[src/rtl/monobit_window_ctrl.sv]
// Monobit frequency-test window sequencer: clears the accumulator, gates
// cfg_len accepted bits into it, then judges |S| against the threshold.
// Ports:
//   clk, rst_n         clock, async active-low reset
//   ena                global enable (0 freezes everything)
//   start, abort       window control
//   cfg_len            window length in bits (latched on start)
//   cfg_thresh         unsigned |S| pass threshold (latched on start)
//   bit_valid          upstream bit available this cycle
//   acc_sum            signed running sum (ones - zeros)
//   acc_clr, acc_en    accumulator clear / consume strobes
//   busy, done         window in progress / one-cycle result pulse
//   pass, fail, err    held result flags
//   bits_seen          bits accepted in current or last window
module monobit_window_ctrl #(
    parameter int CNT_W = 16,
    parameter int SUM_W = 17
) (
    input  logic             clk,
    input  logic             rst_n,
    input  logic             ena,
    input  logic             start,
    input  logic             abort,
    input  logic [CNT_W-1:0] cfg_len,
    input  logic [SUM_W-2:0] cfg_thresh,
    input  logic             bit_valid,
    input  logic [SUM_W-1:0] acc_sum,
    output logic             acc_clr,
    output logic             acc_en,
    output logic             busy,
    output logic             done,
    output logic             pass,
    output logic             fail,
    output logic             err,
    output logic [CNT_W-1:0] bits_seen
);

    typedef enum logic [2:0] {
        S_IDLE,
        S_CLEAR,
        S_COLLECT,
        S_EVAL,
        S_REPORT
    } state_t;

    state_t           state_q;
    state_t           state_d;
    logic [CNT_W-1:0] len_q;
    logic [SUM_W-2:0] thresh_q;
    logic             go;
    logic             last_bit;
    logic             in_window;
    logic [SUM_W-1:0] mag;
    logic             res_pass;

    assign go        = (state_q == S_IDLE) && start && !abort;
    assign last_bit  = (bits_seen == len_q - CNT_W'(1));
    assign in_window = (state_q == S_CLEAR) || (state_q == S_COLLECT) ||
                       (state_q == S_EVAL);

    // Two's-complement magnitude kept at full SUM_W width so the
    // most-negative sum maps to 2^(SUM_W-1) instead of wrapping.
    assign mag      = acc_sum[SUM_W-1] ? (~acc_sum + SUM_W'(1)) : acc_sum;
    assign res_pass = (mag <= {1'b0, thresh_q});

    always_ff @(posedge clk or negedge rst_n) begin
        if (!rst_n) begin
            state_q <= S_IDLE;
        end else if (ena) begin
            state_q <= state_d;
        end
    end

    always_comb begin
        state_d = state_q;
        case (state_q)
            S_IDLE: begin
                if (go) begin
                    state_d = (cfg_len == '0) ? S_REPORT : S_CLEAR;
                end
            end
            S_CLEAR: begin
                state_d = abort ? S_IDLE : S_COLLECT;
            end
            S_COLLECT: begin
                if (abort) begin
                    state_d = S_IDLE;
                end else if (bit_valid && last_bit) begin
                    state_d = S_EVAL;
                end
            end
            S_EVAL: begin
                state_d = abort ? S_IDLE : S_REPORT;
            end
            S_REPORT: begin
                state_d = S_IDLE;
            end
            default: begin
                state_d = S_IDLE;
            end
        endcase
    end

    always_comb begin
        acc_clr = ena && (state_q == S_CLEAR);
        acc_en  = ena && (state_q == S_COLLECT) && bit_valid && !abort;
        done    = ena && (state_q == S_REPORT);
        busy    = (state_q != S_IDLE);
    end

    always_ff @(posedge clk or negedge rst_n) begin
        if (!rst_n) begin
            len_q     <= '0;
            thresh_q  <= '0;
            pass      <= 1'b0;
            fail      <= 1'b0;
            err       <= 1'b0;
            bits_seen <= '0;
        end else if (ena) begin
            if (go) begin
                len_q     <= cfg_len;
                thresh_q  <= cfg_thresh;
                pass      <= 1'b0;
                fail      <= 1'b0;
                err       <= (cfg_len == '0);
                bits_seen <= '0;
            end
            if (acc_en) begin
                bits_seen <= bits_seen + CNT_W'(1);
            end
            if (state_q == S_EVAL && !abort) begin
                pass <= res_pass;
                fail <= !res_pass;
            end
            if (in_window && abort) begin
                pass <= 1'b0;
                fail <= 1'b0;
                err  <= 1'b0;
            end
        end
    end

endmodule

[config.mk]
export PLATFORM = asap7
export DESIGN_NAME = monobit_window_ctrl
export DESIGN_NICKNAME = d
export VERILOG_FILES = /design/src/rtl/monobit_window_ctrl.sv
export SDC_FILE = /design/constraint.sdc
export NUM_CORES = 1
export LEC_CHECK = 0
export BUFFER_PORTS_ARGS = -buffer_cell BUFx2_ASAP7_75t_R
export CAP_MARGIN = 20
export CORE_UTILIZATION = 60
export CORNER = BC
export CTS_BUF_LIST = BUFx16f_ASAP7_75t_R
export CTS_CLUSTER_SIZE = 8
export DETAILED_ROUTE_END_ITERATION = 8
export PLACE_DENSITY = 0.89
export SLEW_MARGIN = 20
export SYNTH_ARGS = -nofsm -noshare
export SYNTH_HDL_FRONTEND = slang
export SYNTH_SLANG_ARGS = --single-unit
export TNS_END_PERCENT = 100
[constraint.sdc]
# times in ps, capacitances in fF
create_clock -name clk -period 638 [get_ports clk]
set_input_delay 191.4 -clock clk [delete_from_list [all_inputs] [get_ports clk]]
set_output_delay 191.4 -clock clk [all_outputs]
set_load 1 [all_outputs]
; ---- Word-level counts from Yosys, hierarchy flattened
; Index checks and enable logic that the tools add are counted.
[totals]
regBits = 54
out_inout_bits = 23
in_bits = 55
[op_classes]
bitwise = 1
mux = 17
eq_ne = 7
order_cmp = 1
n_reduce_logical = 25
add_sub_neg = 3
[ops]
columns = cell, n
row1 = 2-to-1 mux 16 bit, 2
row2 = adder 17 x 1 -> 17 bit (second input constant), 1
row3 = <= comparator 17 x 16 -> 1 bit, 1
row4 = 2-to-1 mux 17 bit, 1
row5 = NOT 17 bit, 1
row6 = adder 16 x 1 -> 16 bit (second input constant), 1
row7 = == test 16 bit, 1
row8 = zero test 16 bit, 1
row9 = subtractor 16 x 1 -> 16 bit (second input constant), 1
row10 = 2-to-1 mux 3 bit, 5
row11 = case mux 3 bit (4 select lines), 1
row12 = logical AND 1 bit, 10
row13 = AND reduction 2 bit, 4
row14 = 2-to-1 mux 1 bit, 7
row15 = == test 3 x 2 -> 1 bit (second input constant), 2
row16 = nonzero test 3 bit, 2
row17 = nonzero test 2 bit, 2
row18 = == test 3 x 1 -> 1 bit (second input constant), 1
row19 = == test 3 bit (second input constant), 1
row20 = zero test 3 bit, 1
row21 = inequality test 3 bit (second input constant), 1
row22 = AND reduction 3 bit, 1
row23 = zero test 1 bit, 2
row24 = logical OR 1 bit, 2
row25 = 2 further kinds, 2

; ---- Logic depth before layout (Yosys ltp)
; Gate-level depths: netlist (run 1).
[depth]
depth_word = 7
depth_mapped = 11
mapped_depth_nobuf = 8

; ---- Worst setup path after synthesis (run 1)
; OpenSTA, ideal clock, no wires.
[synth_path]
path_type = input -> output
from = in bit_valid
to = out acc_en
arrival_time_ps = 292.5
required_ps = 446.6
slack_ps = 154.1
stages = 5
path_cell_list = INVx1 -> OR5x1 -> BUFx2 -> INVx1 -> BUFx2
[synth_between]
elab_chain_cells = 2
[synth_rtl]
columns = element, line
row1 = start: declaration, 26  ; input logic bit_valid,
row2 = logical AND 1 bit (2 in a row), 106  ; acc_en = ena && (state_q == S_COLLECT) && bit_valid && !abort;
row3 = end: declaration, 29  ; output logic acc_en,
; Every way passes these cells.

; ---- Worst setup path in the final report (run 1)
[layout_path]
from = in ena
to = out acc_en
[layout_between]
elab_chain_cells = 3
[layout_rtl]
columns = element, line
row1 = start: declaration, 21  ; input logic ena,
row2 = logical AND 1 bit (3 in a row), 106
; Every way passes these cells.

==> summary.md, run 1 <==
| Metric | Value |
|---|---|
| Status | `complete, no violations` |
| DRC Markers | `0` |
| Boundary pin count | `78` |
| Gr usage total | `approximately a tenth` |
| Vias in the first global route | `4793` |
| DP Wirelength | `996 microns` |
| Worst-margin pin slew | `between 150 and 200 ps` |
| CORE AREA | `102 sq um` |
| CTS H-tree depth | `2` |
| Antenna Cells | `0` |
| First-pass GRT wire length | `approximately 2.2 mm` |
| Fmax | `1.89 GHz` |
| Setup_tns | `0 ps` |
| Yosys warning count | `1` |
| Clk pin slew, worst setup/hold paths | `11 ps` |
| Detailed Routing Iterations Pass 1 | `4` |
| Syn avg cell area | `0.130 sq um` |
| Fin. max-slew vios | `0` |
| Min Tclk post-route | `529 ps` |
| Post-Place Cell Area | `71.3 sq um` |
| Nature of the critical path startpoint | `primary input` |
| Starting Density | `between 60 and 70%` |
| Post-cts resize count | `0` |
| Crit Path Max Fanout | `14` |
| Number of max-cap violations | `0` |
| Clock Latency Late Sink | `roughly 33 ps` |
| FP Rows | `37` |
| Total CTS buffers | `5` |
| Design Area, Final | `73.1 sq um` |
| Maximum VDD drop | `4140 uV` |
| Die Span X | `between 10 and 15 microns` |
| Critical Path RT | `447 ps` |
| Seq/Total Area, Yosys | `32.3%` |
| Skew final | `2.81 ps` |
| Synth Register Bits | `54` |
| Crit Path Category | `primary input to output port` |
| Number of library cell types mapped by synthesis | `43` |
| Detailed Route WL | `1.31 mm` |
| Number of port buffers | `77` |
| Via-per-instance ratio | `7.46` |
| WL/cell | `1.95 microns` |
| Final ANT Viol Nets | `0` |
| Die area | `151 sq um` |
| Worst Hold Class | `flip-flop to flip-flop` |
| Filler Cells Inserted | `524` |
| Commonest non-fill, non-tap cell in the layout | `BUFx2` |
| Area occupied by registers | `20.5 sq um` |
| Largest net degree at the start of global routing | `55` |
| Final period util | `82.9%` |
| RSZ-0062 raised after global routing | `false` |
| # hold bufs at CTS | `0` |
| Synthesized cell area | `63.4 sq um` |
| Aggregate global routing overflow | `0` |
| P per Cell Area | `11300 mW/mm^2` |
| Slew headroom | `around 38%` |
| Top_reg_cell synth | `DFFASRHQNx1` |
| Area delta synth->final | `15.3%` |
| Commonest cells after routing, fill and taps aside | `77 x BUFx2, 55 x INVx1, 55 x AO21x1, 54 x DFFASRHQNx1, 54 x TIEHIx1` |
| GP Congestion | `around 0.6` |
| Worst Setup End Kind | `output port` |
| Layout Nets | `around 650` |
| CTS tree | `done` |
| CTS sink count | `between 50 and 60` |
| Synthesized instance count | `slightly below 500` |
| Post-CTS setup buffers | `0` |
| CP Data Arrival Time | `337 ps` |
| Placed Instances | `664` |
| Static Leak | `around 38 nW` |
| Die Y-Extent | `12.3 microns` |
| Vias post-DR | `5013` |
| Drt first-iter violations | `122` |
| Final hold violation count | `0` |
| Non-Filler Instances | `672` |
| FFs w/ async S/R, synth | `100%` |
| Root Driver | `BUFx16f` |
| WHS | `around 40 ps` |
| Max clock buf depth | `2` |
| Finish-stage setup viols | `0` |
| Share of cells above drive strength 1 | `between 30% and 40%` |
| Multi-input logic area | `38.1 sq um` |
==> registers in the layout, indices dropped and copies added (netlist names) <==
| signal | flops |
|---|---|
| bits_seen | 16 |
| err | 1 |
| fail | 1 |
| len_q | 16 |
| pass | 1 |
| state_q | 3 |
| thresh_q | 16 |
==> synth_stat cells (7+ instances only) <==
master       count  share of area [%]
OA21x2          24                3.9
INVx1           55                3.8
NOR2x1          38                5.2
OAI21x1         17                3.1
OR3x1           14                1.9
NOR3x1           7                1.8
DFFASRHQNx1     54                 32
XOR2x2          12                3.0
AND5x1           7                1.3
BUFx2           22                2.5
AO21x1          55                7.6
XNOR2x2         22                5.6
AND4x1          20                3.2
AND3x1          19                2.6
NAND2x1         11                1.5
AND2x2          17                2.3
OR4x1           21                3.4
OR2x2           16                2.2
==> cell families (layout without fill, tap and decap cells) <==
family                   count (synthesis)  after routing  synth area share [%]
AND/OR/NAND/NOR                        180            180                  27.5
XOR/XNOR                                34             34                  8.61
adder cells (fa/ha/maj)                  2              2                 0.414
flip-flops                              54             54                  32.3
other                                    1             54                0.0690
buffers and inverters                   83            142                  7.75
AO/OA/AOI/OAI                          132            132                  23.3
==> stage by stage <==
step	total power, mW	setup slack [ps]	utilization (%)
finish	0.827	109	71.7
CTS	0.825	111	71.7
floorplan	0.644	154	-
detailed placement	0.702	112	69.9
global route	0.853	104	71.7
global placement	0.693	115	69.9
==> metal layers <==
| layer | part of all wire, % | GRT usage [%] | wire length [microns] | vias to the layer above |
|---|---|---|---|---|
| M5 | 3.4 | 2.64 | 45 | 2 |
| M3 | 51 | 22.5 | 669 | 367 |
| M7 | 0 | 0 | 0 | - |
| M4 | 12 | 3.08 | 162 | 56 |
| M6 | 0 | 0 | 0 | 0 |
| M1 | - | - | - | 1875 |
| M2 | 33 | 23.7 | 434 | 2713 |
==> critical path, stage by stage <==
cell and delay, ps:
BUFx2 18, INVx1 10, OR5x1 71, INVx1 23, BUFx2 19
==> final timing paths <==
path,from,to,slack (ps),cells past startpoint
max in group asynchronous,rst_n,bits_seen[11],402,1
setup reg to reg,state_q[0],bits_seen[8],320,7
hold reg to reg,err,err,40,1
min in group asynchronous,rst_n,bits_seen[2],185,1
setup / recovery,ena,acc_en,109,5
hold / removal,err,err,40,1
==> cell type report <==
cell class | instances | area share (%)
multi-input cells | 348 | 52.1
flip-flops and latches | 54 | 28.0
repair buffers | 79 | 7.92
inverters | 55 | 3.29
tie cells | 54 | 3.23
well taps | 74 | 2.95
clock buffers | 5 | 2.19
clock inverters | 3 | 0.259
==> power breakdown <==
group          switching [mW]  total, mW  internal (mW)
Sequential             0.0937      0.296          0.202
Combinational           0.168      0.408          0.240
Clock                  0.0490      0.122         0.0733
Total                   0.311      0.827          0.516
Power figures use the tool's default switching activity.
==> run 2: changes to the inputs <==
--- a/config.mk
+++ b/config.mk
@@ -7,12 +7,12 @@
 export LEC_CHECK = 0
 export BUFFER_PORTS_ARGS = -buffer_cell BUFx2_ASAP7_75t_R
 export CAP_MARGIN = 20
-export CORE_UTILIZATION = 60
+export CORE_UTILIZATION = 53
 export CORNER = BC
 export CTS_BUF_LIST = BUFx16f_ASAP7_75t_R
 export CTS_CLUSTER_SIZE = 8
 export DETAILED_ROUTE_END_ITERATION = 8
-export PLACE_DENSITY = 0.89
+export PLACE_DENSITY = 0.84
 export SLEW_MARGIN = 20
 export SYNTH_ARGS = -nofsm -noshare
 export SYNTH_HDL_FRONTEND = slang
==> constraint.sdc (replaced) <==
# times in ps, capacitances in fF
create_clock -name clk -period 470 [get_ports clk]
set_input_delay 141 -clock clk [delete_from_list [all_inputs] [get_ports clk]]
set_output_delay 141 -clock clk [all_outputs]
set_load 1 [all_outputs]
==> summary.md, run 2 (synthesized netlist as in run 1, its figures left out) <==
| Metric | Value |
|---|---|
| Status | `complete, no violations` |
| Maximum VDD drop | `about 8000 uV` |
| Skew final | `3.47 ps` |
| Vias in the first global route | `4688` |
| Boundary pin count | `78` |
| Worst-margin pin slew | `190 ps` |
| Placement Setup Slack | `54.1 ps` |
| CTS tree | `done` |
| M2 wire length | `~470 microns` |
| Fin. max-slew vios | `0` |
| M3 WL | `646 microns` |
| Final ANT Viol Nets | `0` |
| Antenna Cells | `0` |
| Commonest non-fill, non-tap cell in the layout | `BUFx2` |
| Number of max-cap violations | `0` |
| Placed Instances | `673` |
| Die Y-Extent | `12.9 microns` |
| Crit path largest cell delay | `57 ps` |
| Hold Path Origin | `err` |
| Die Span X | `~13 microns` |
| Via-per-instance ratio | `7.16` |
| Commonest cells after routing, fill and taps aside | `77 x BUFx2, 56 x INVx1, 55 x AO21x1, 54 x DFFASRHQNx1, 54 x TIEHIx1` |
| DP Wirelength | `around 1.0 mm` |
| GP Congestion | `0.576` |
| Cell chain of the critical path | `BUFx2, OR4x1, BUFx3, AND4x1, OR4x1, NOR3x1, AND5x1, AO211x2, AO211x2, AND3x2` |
| Vias post-DR | `4877` |
| CTS H-tree depth | `2` |
| Area delta synth->final | `16.0%` |
| Detailed Route WL | `1.30 mm` |
| Worst Hold Class | `flip-flop to flip-flop` |
| Share of cells above drive strength 1 | `34.1%` |
| Static Leak | `38.8 nW` |
| WP buf/inv | `2` |
| R2R Path Start | `bits_seen[1]` |
| Starting Density | `53.8%` |
| Crit path launch | `acc_sum[1]` |
| WHS | `39.8 ps` |
| Worst-case reg-to-reg path depth | `7` |
| Crit path depth | `10` |
| DRC Markers | `0` |
| Family with the most delay on the worst path | `simple AND/OR/NAND/NOR gates` |
| Final hold violation count | `0` |
| Critical-path top delay cell | `OR4x1` |
| First-pass GRT wire length | `2.15 mm` |
| # hold bufs at CTS | `0` |
| P per Cell Area | `15200 mW/mm^2` |
| Non-Filler Instances | `681` |
| Total CTS buffers | `5` |
| RSZ-0062 raised after global routing | `false` |
| WL/cell | `~1.9 microns` |
| Die area | `167 sq um` |
| Setup ws final | `83.4 ps` |
| Root Driver | `BUFx16f` |
| Layout Nets | `655` |
| Min Tclk post-route | `387 ps` |
| Post-CTS setup buffers | `0` |
| CTS sink count | `54` |
| Design Area, Final | `73.5 sq um` |
| Routed wl M4 | `137 microns` |
| Fmax | `2.59 GHz` |
| Finish-stage setup viols | `0` |
| Final period util | `~82%` |
| FP Rows | `40` |
| Detailed Routing Iterations Pass 1 | `4` |
| Biggest regs | `bits_seen (16), len_q (16), thresh_q (16)` |
| Nature of the critical path startpoint | `primary input` |
| Crit Path Category | `primary input to flip-flop` |
| Hold path depth | `1` |
| Max clock buf depth | `2` |
| CP Data Arrival Time | `404 ps` |
| Drt first-iter violations | `around 120` |
| Slew headroom | `40.7%` |
| Post-cts resize count | `0` |
| Clock Latency Late Sink | `34 ps` |
| Clk pin slew, worst setup/hold paths | `9 ps` |
| Worst Setup End Kind | `flip-flop` |
| Aggregate global routing overflow | `0` |
| Crit Path Max Fanout | `11` |
| CORE AREA | `about 120 sq um` |
| Post-Place Cell Area | `71.7 sq um` |
| Largest net degree at the start of global routing | `55` |
| Critical Path RT | `488 ps` |
| Number of port buffers | `77` |
| Gr usage total | `9.74%` |
| Setup_tns | `0 ps` |
## run 2: path summary, 6_finish.rpt
check                                 to  slack, ps
max                                 fail         83
min                                  err         40
max reg2reg                bits_seen[15]        170
min reg2reg                          err         40
max in group asynchronous    thresh_q[1]        288
min in group asynchronous   bits_seen[9]        143
## run 2: layout make-up
cell class	count	area [sq um]
Clock buffer	5	1.60
Clock inverter	3	0.160
Fill cell	627	44.3
Inverter	55	2.41
Multi-Input combinational cell	348	38.1
Sequential cell	54	20.5
Tap cell	80	2.33
Tie cell	54	2.36
Timing Repair Buffer	82	6.05
## run 2: power by group
part	internal, mW	switching, mW
combinational	0.326	0.226
clock	0.0988	0.0671
sequential	0.274	0.127
## run 2: stage by stage
stage	util, %	power, mW
floorplan	-	0.874
global placement	60.9	0.940
detailed placement	60.9	0.952
CTS	62.4	1.12
global route	62.4	1.16
finish	62.4	1.12
## run 2: metal layers
layer | GRT usage [%] | vias up | part of all wire [%]
M7 | 0 | - | 0
M1 | - | 1881 | -
M6 | 0 | 0 | 0
M4 | 2.45 | 55 | 11
M2 | 22.4 | 2663 | 36
M5 | 2.81 | 0 | 3.8
M3 | 19.9 | 278 | 50
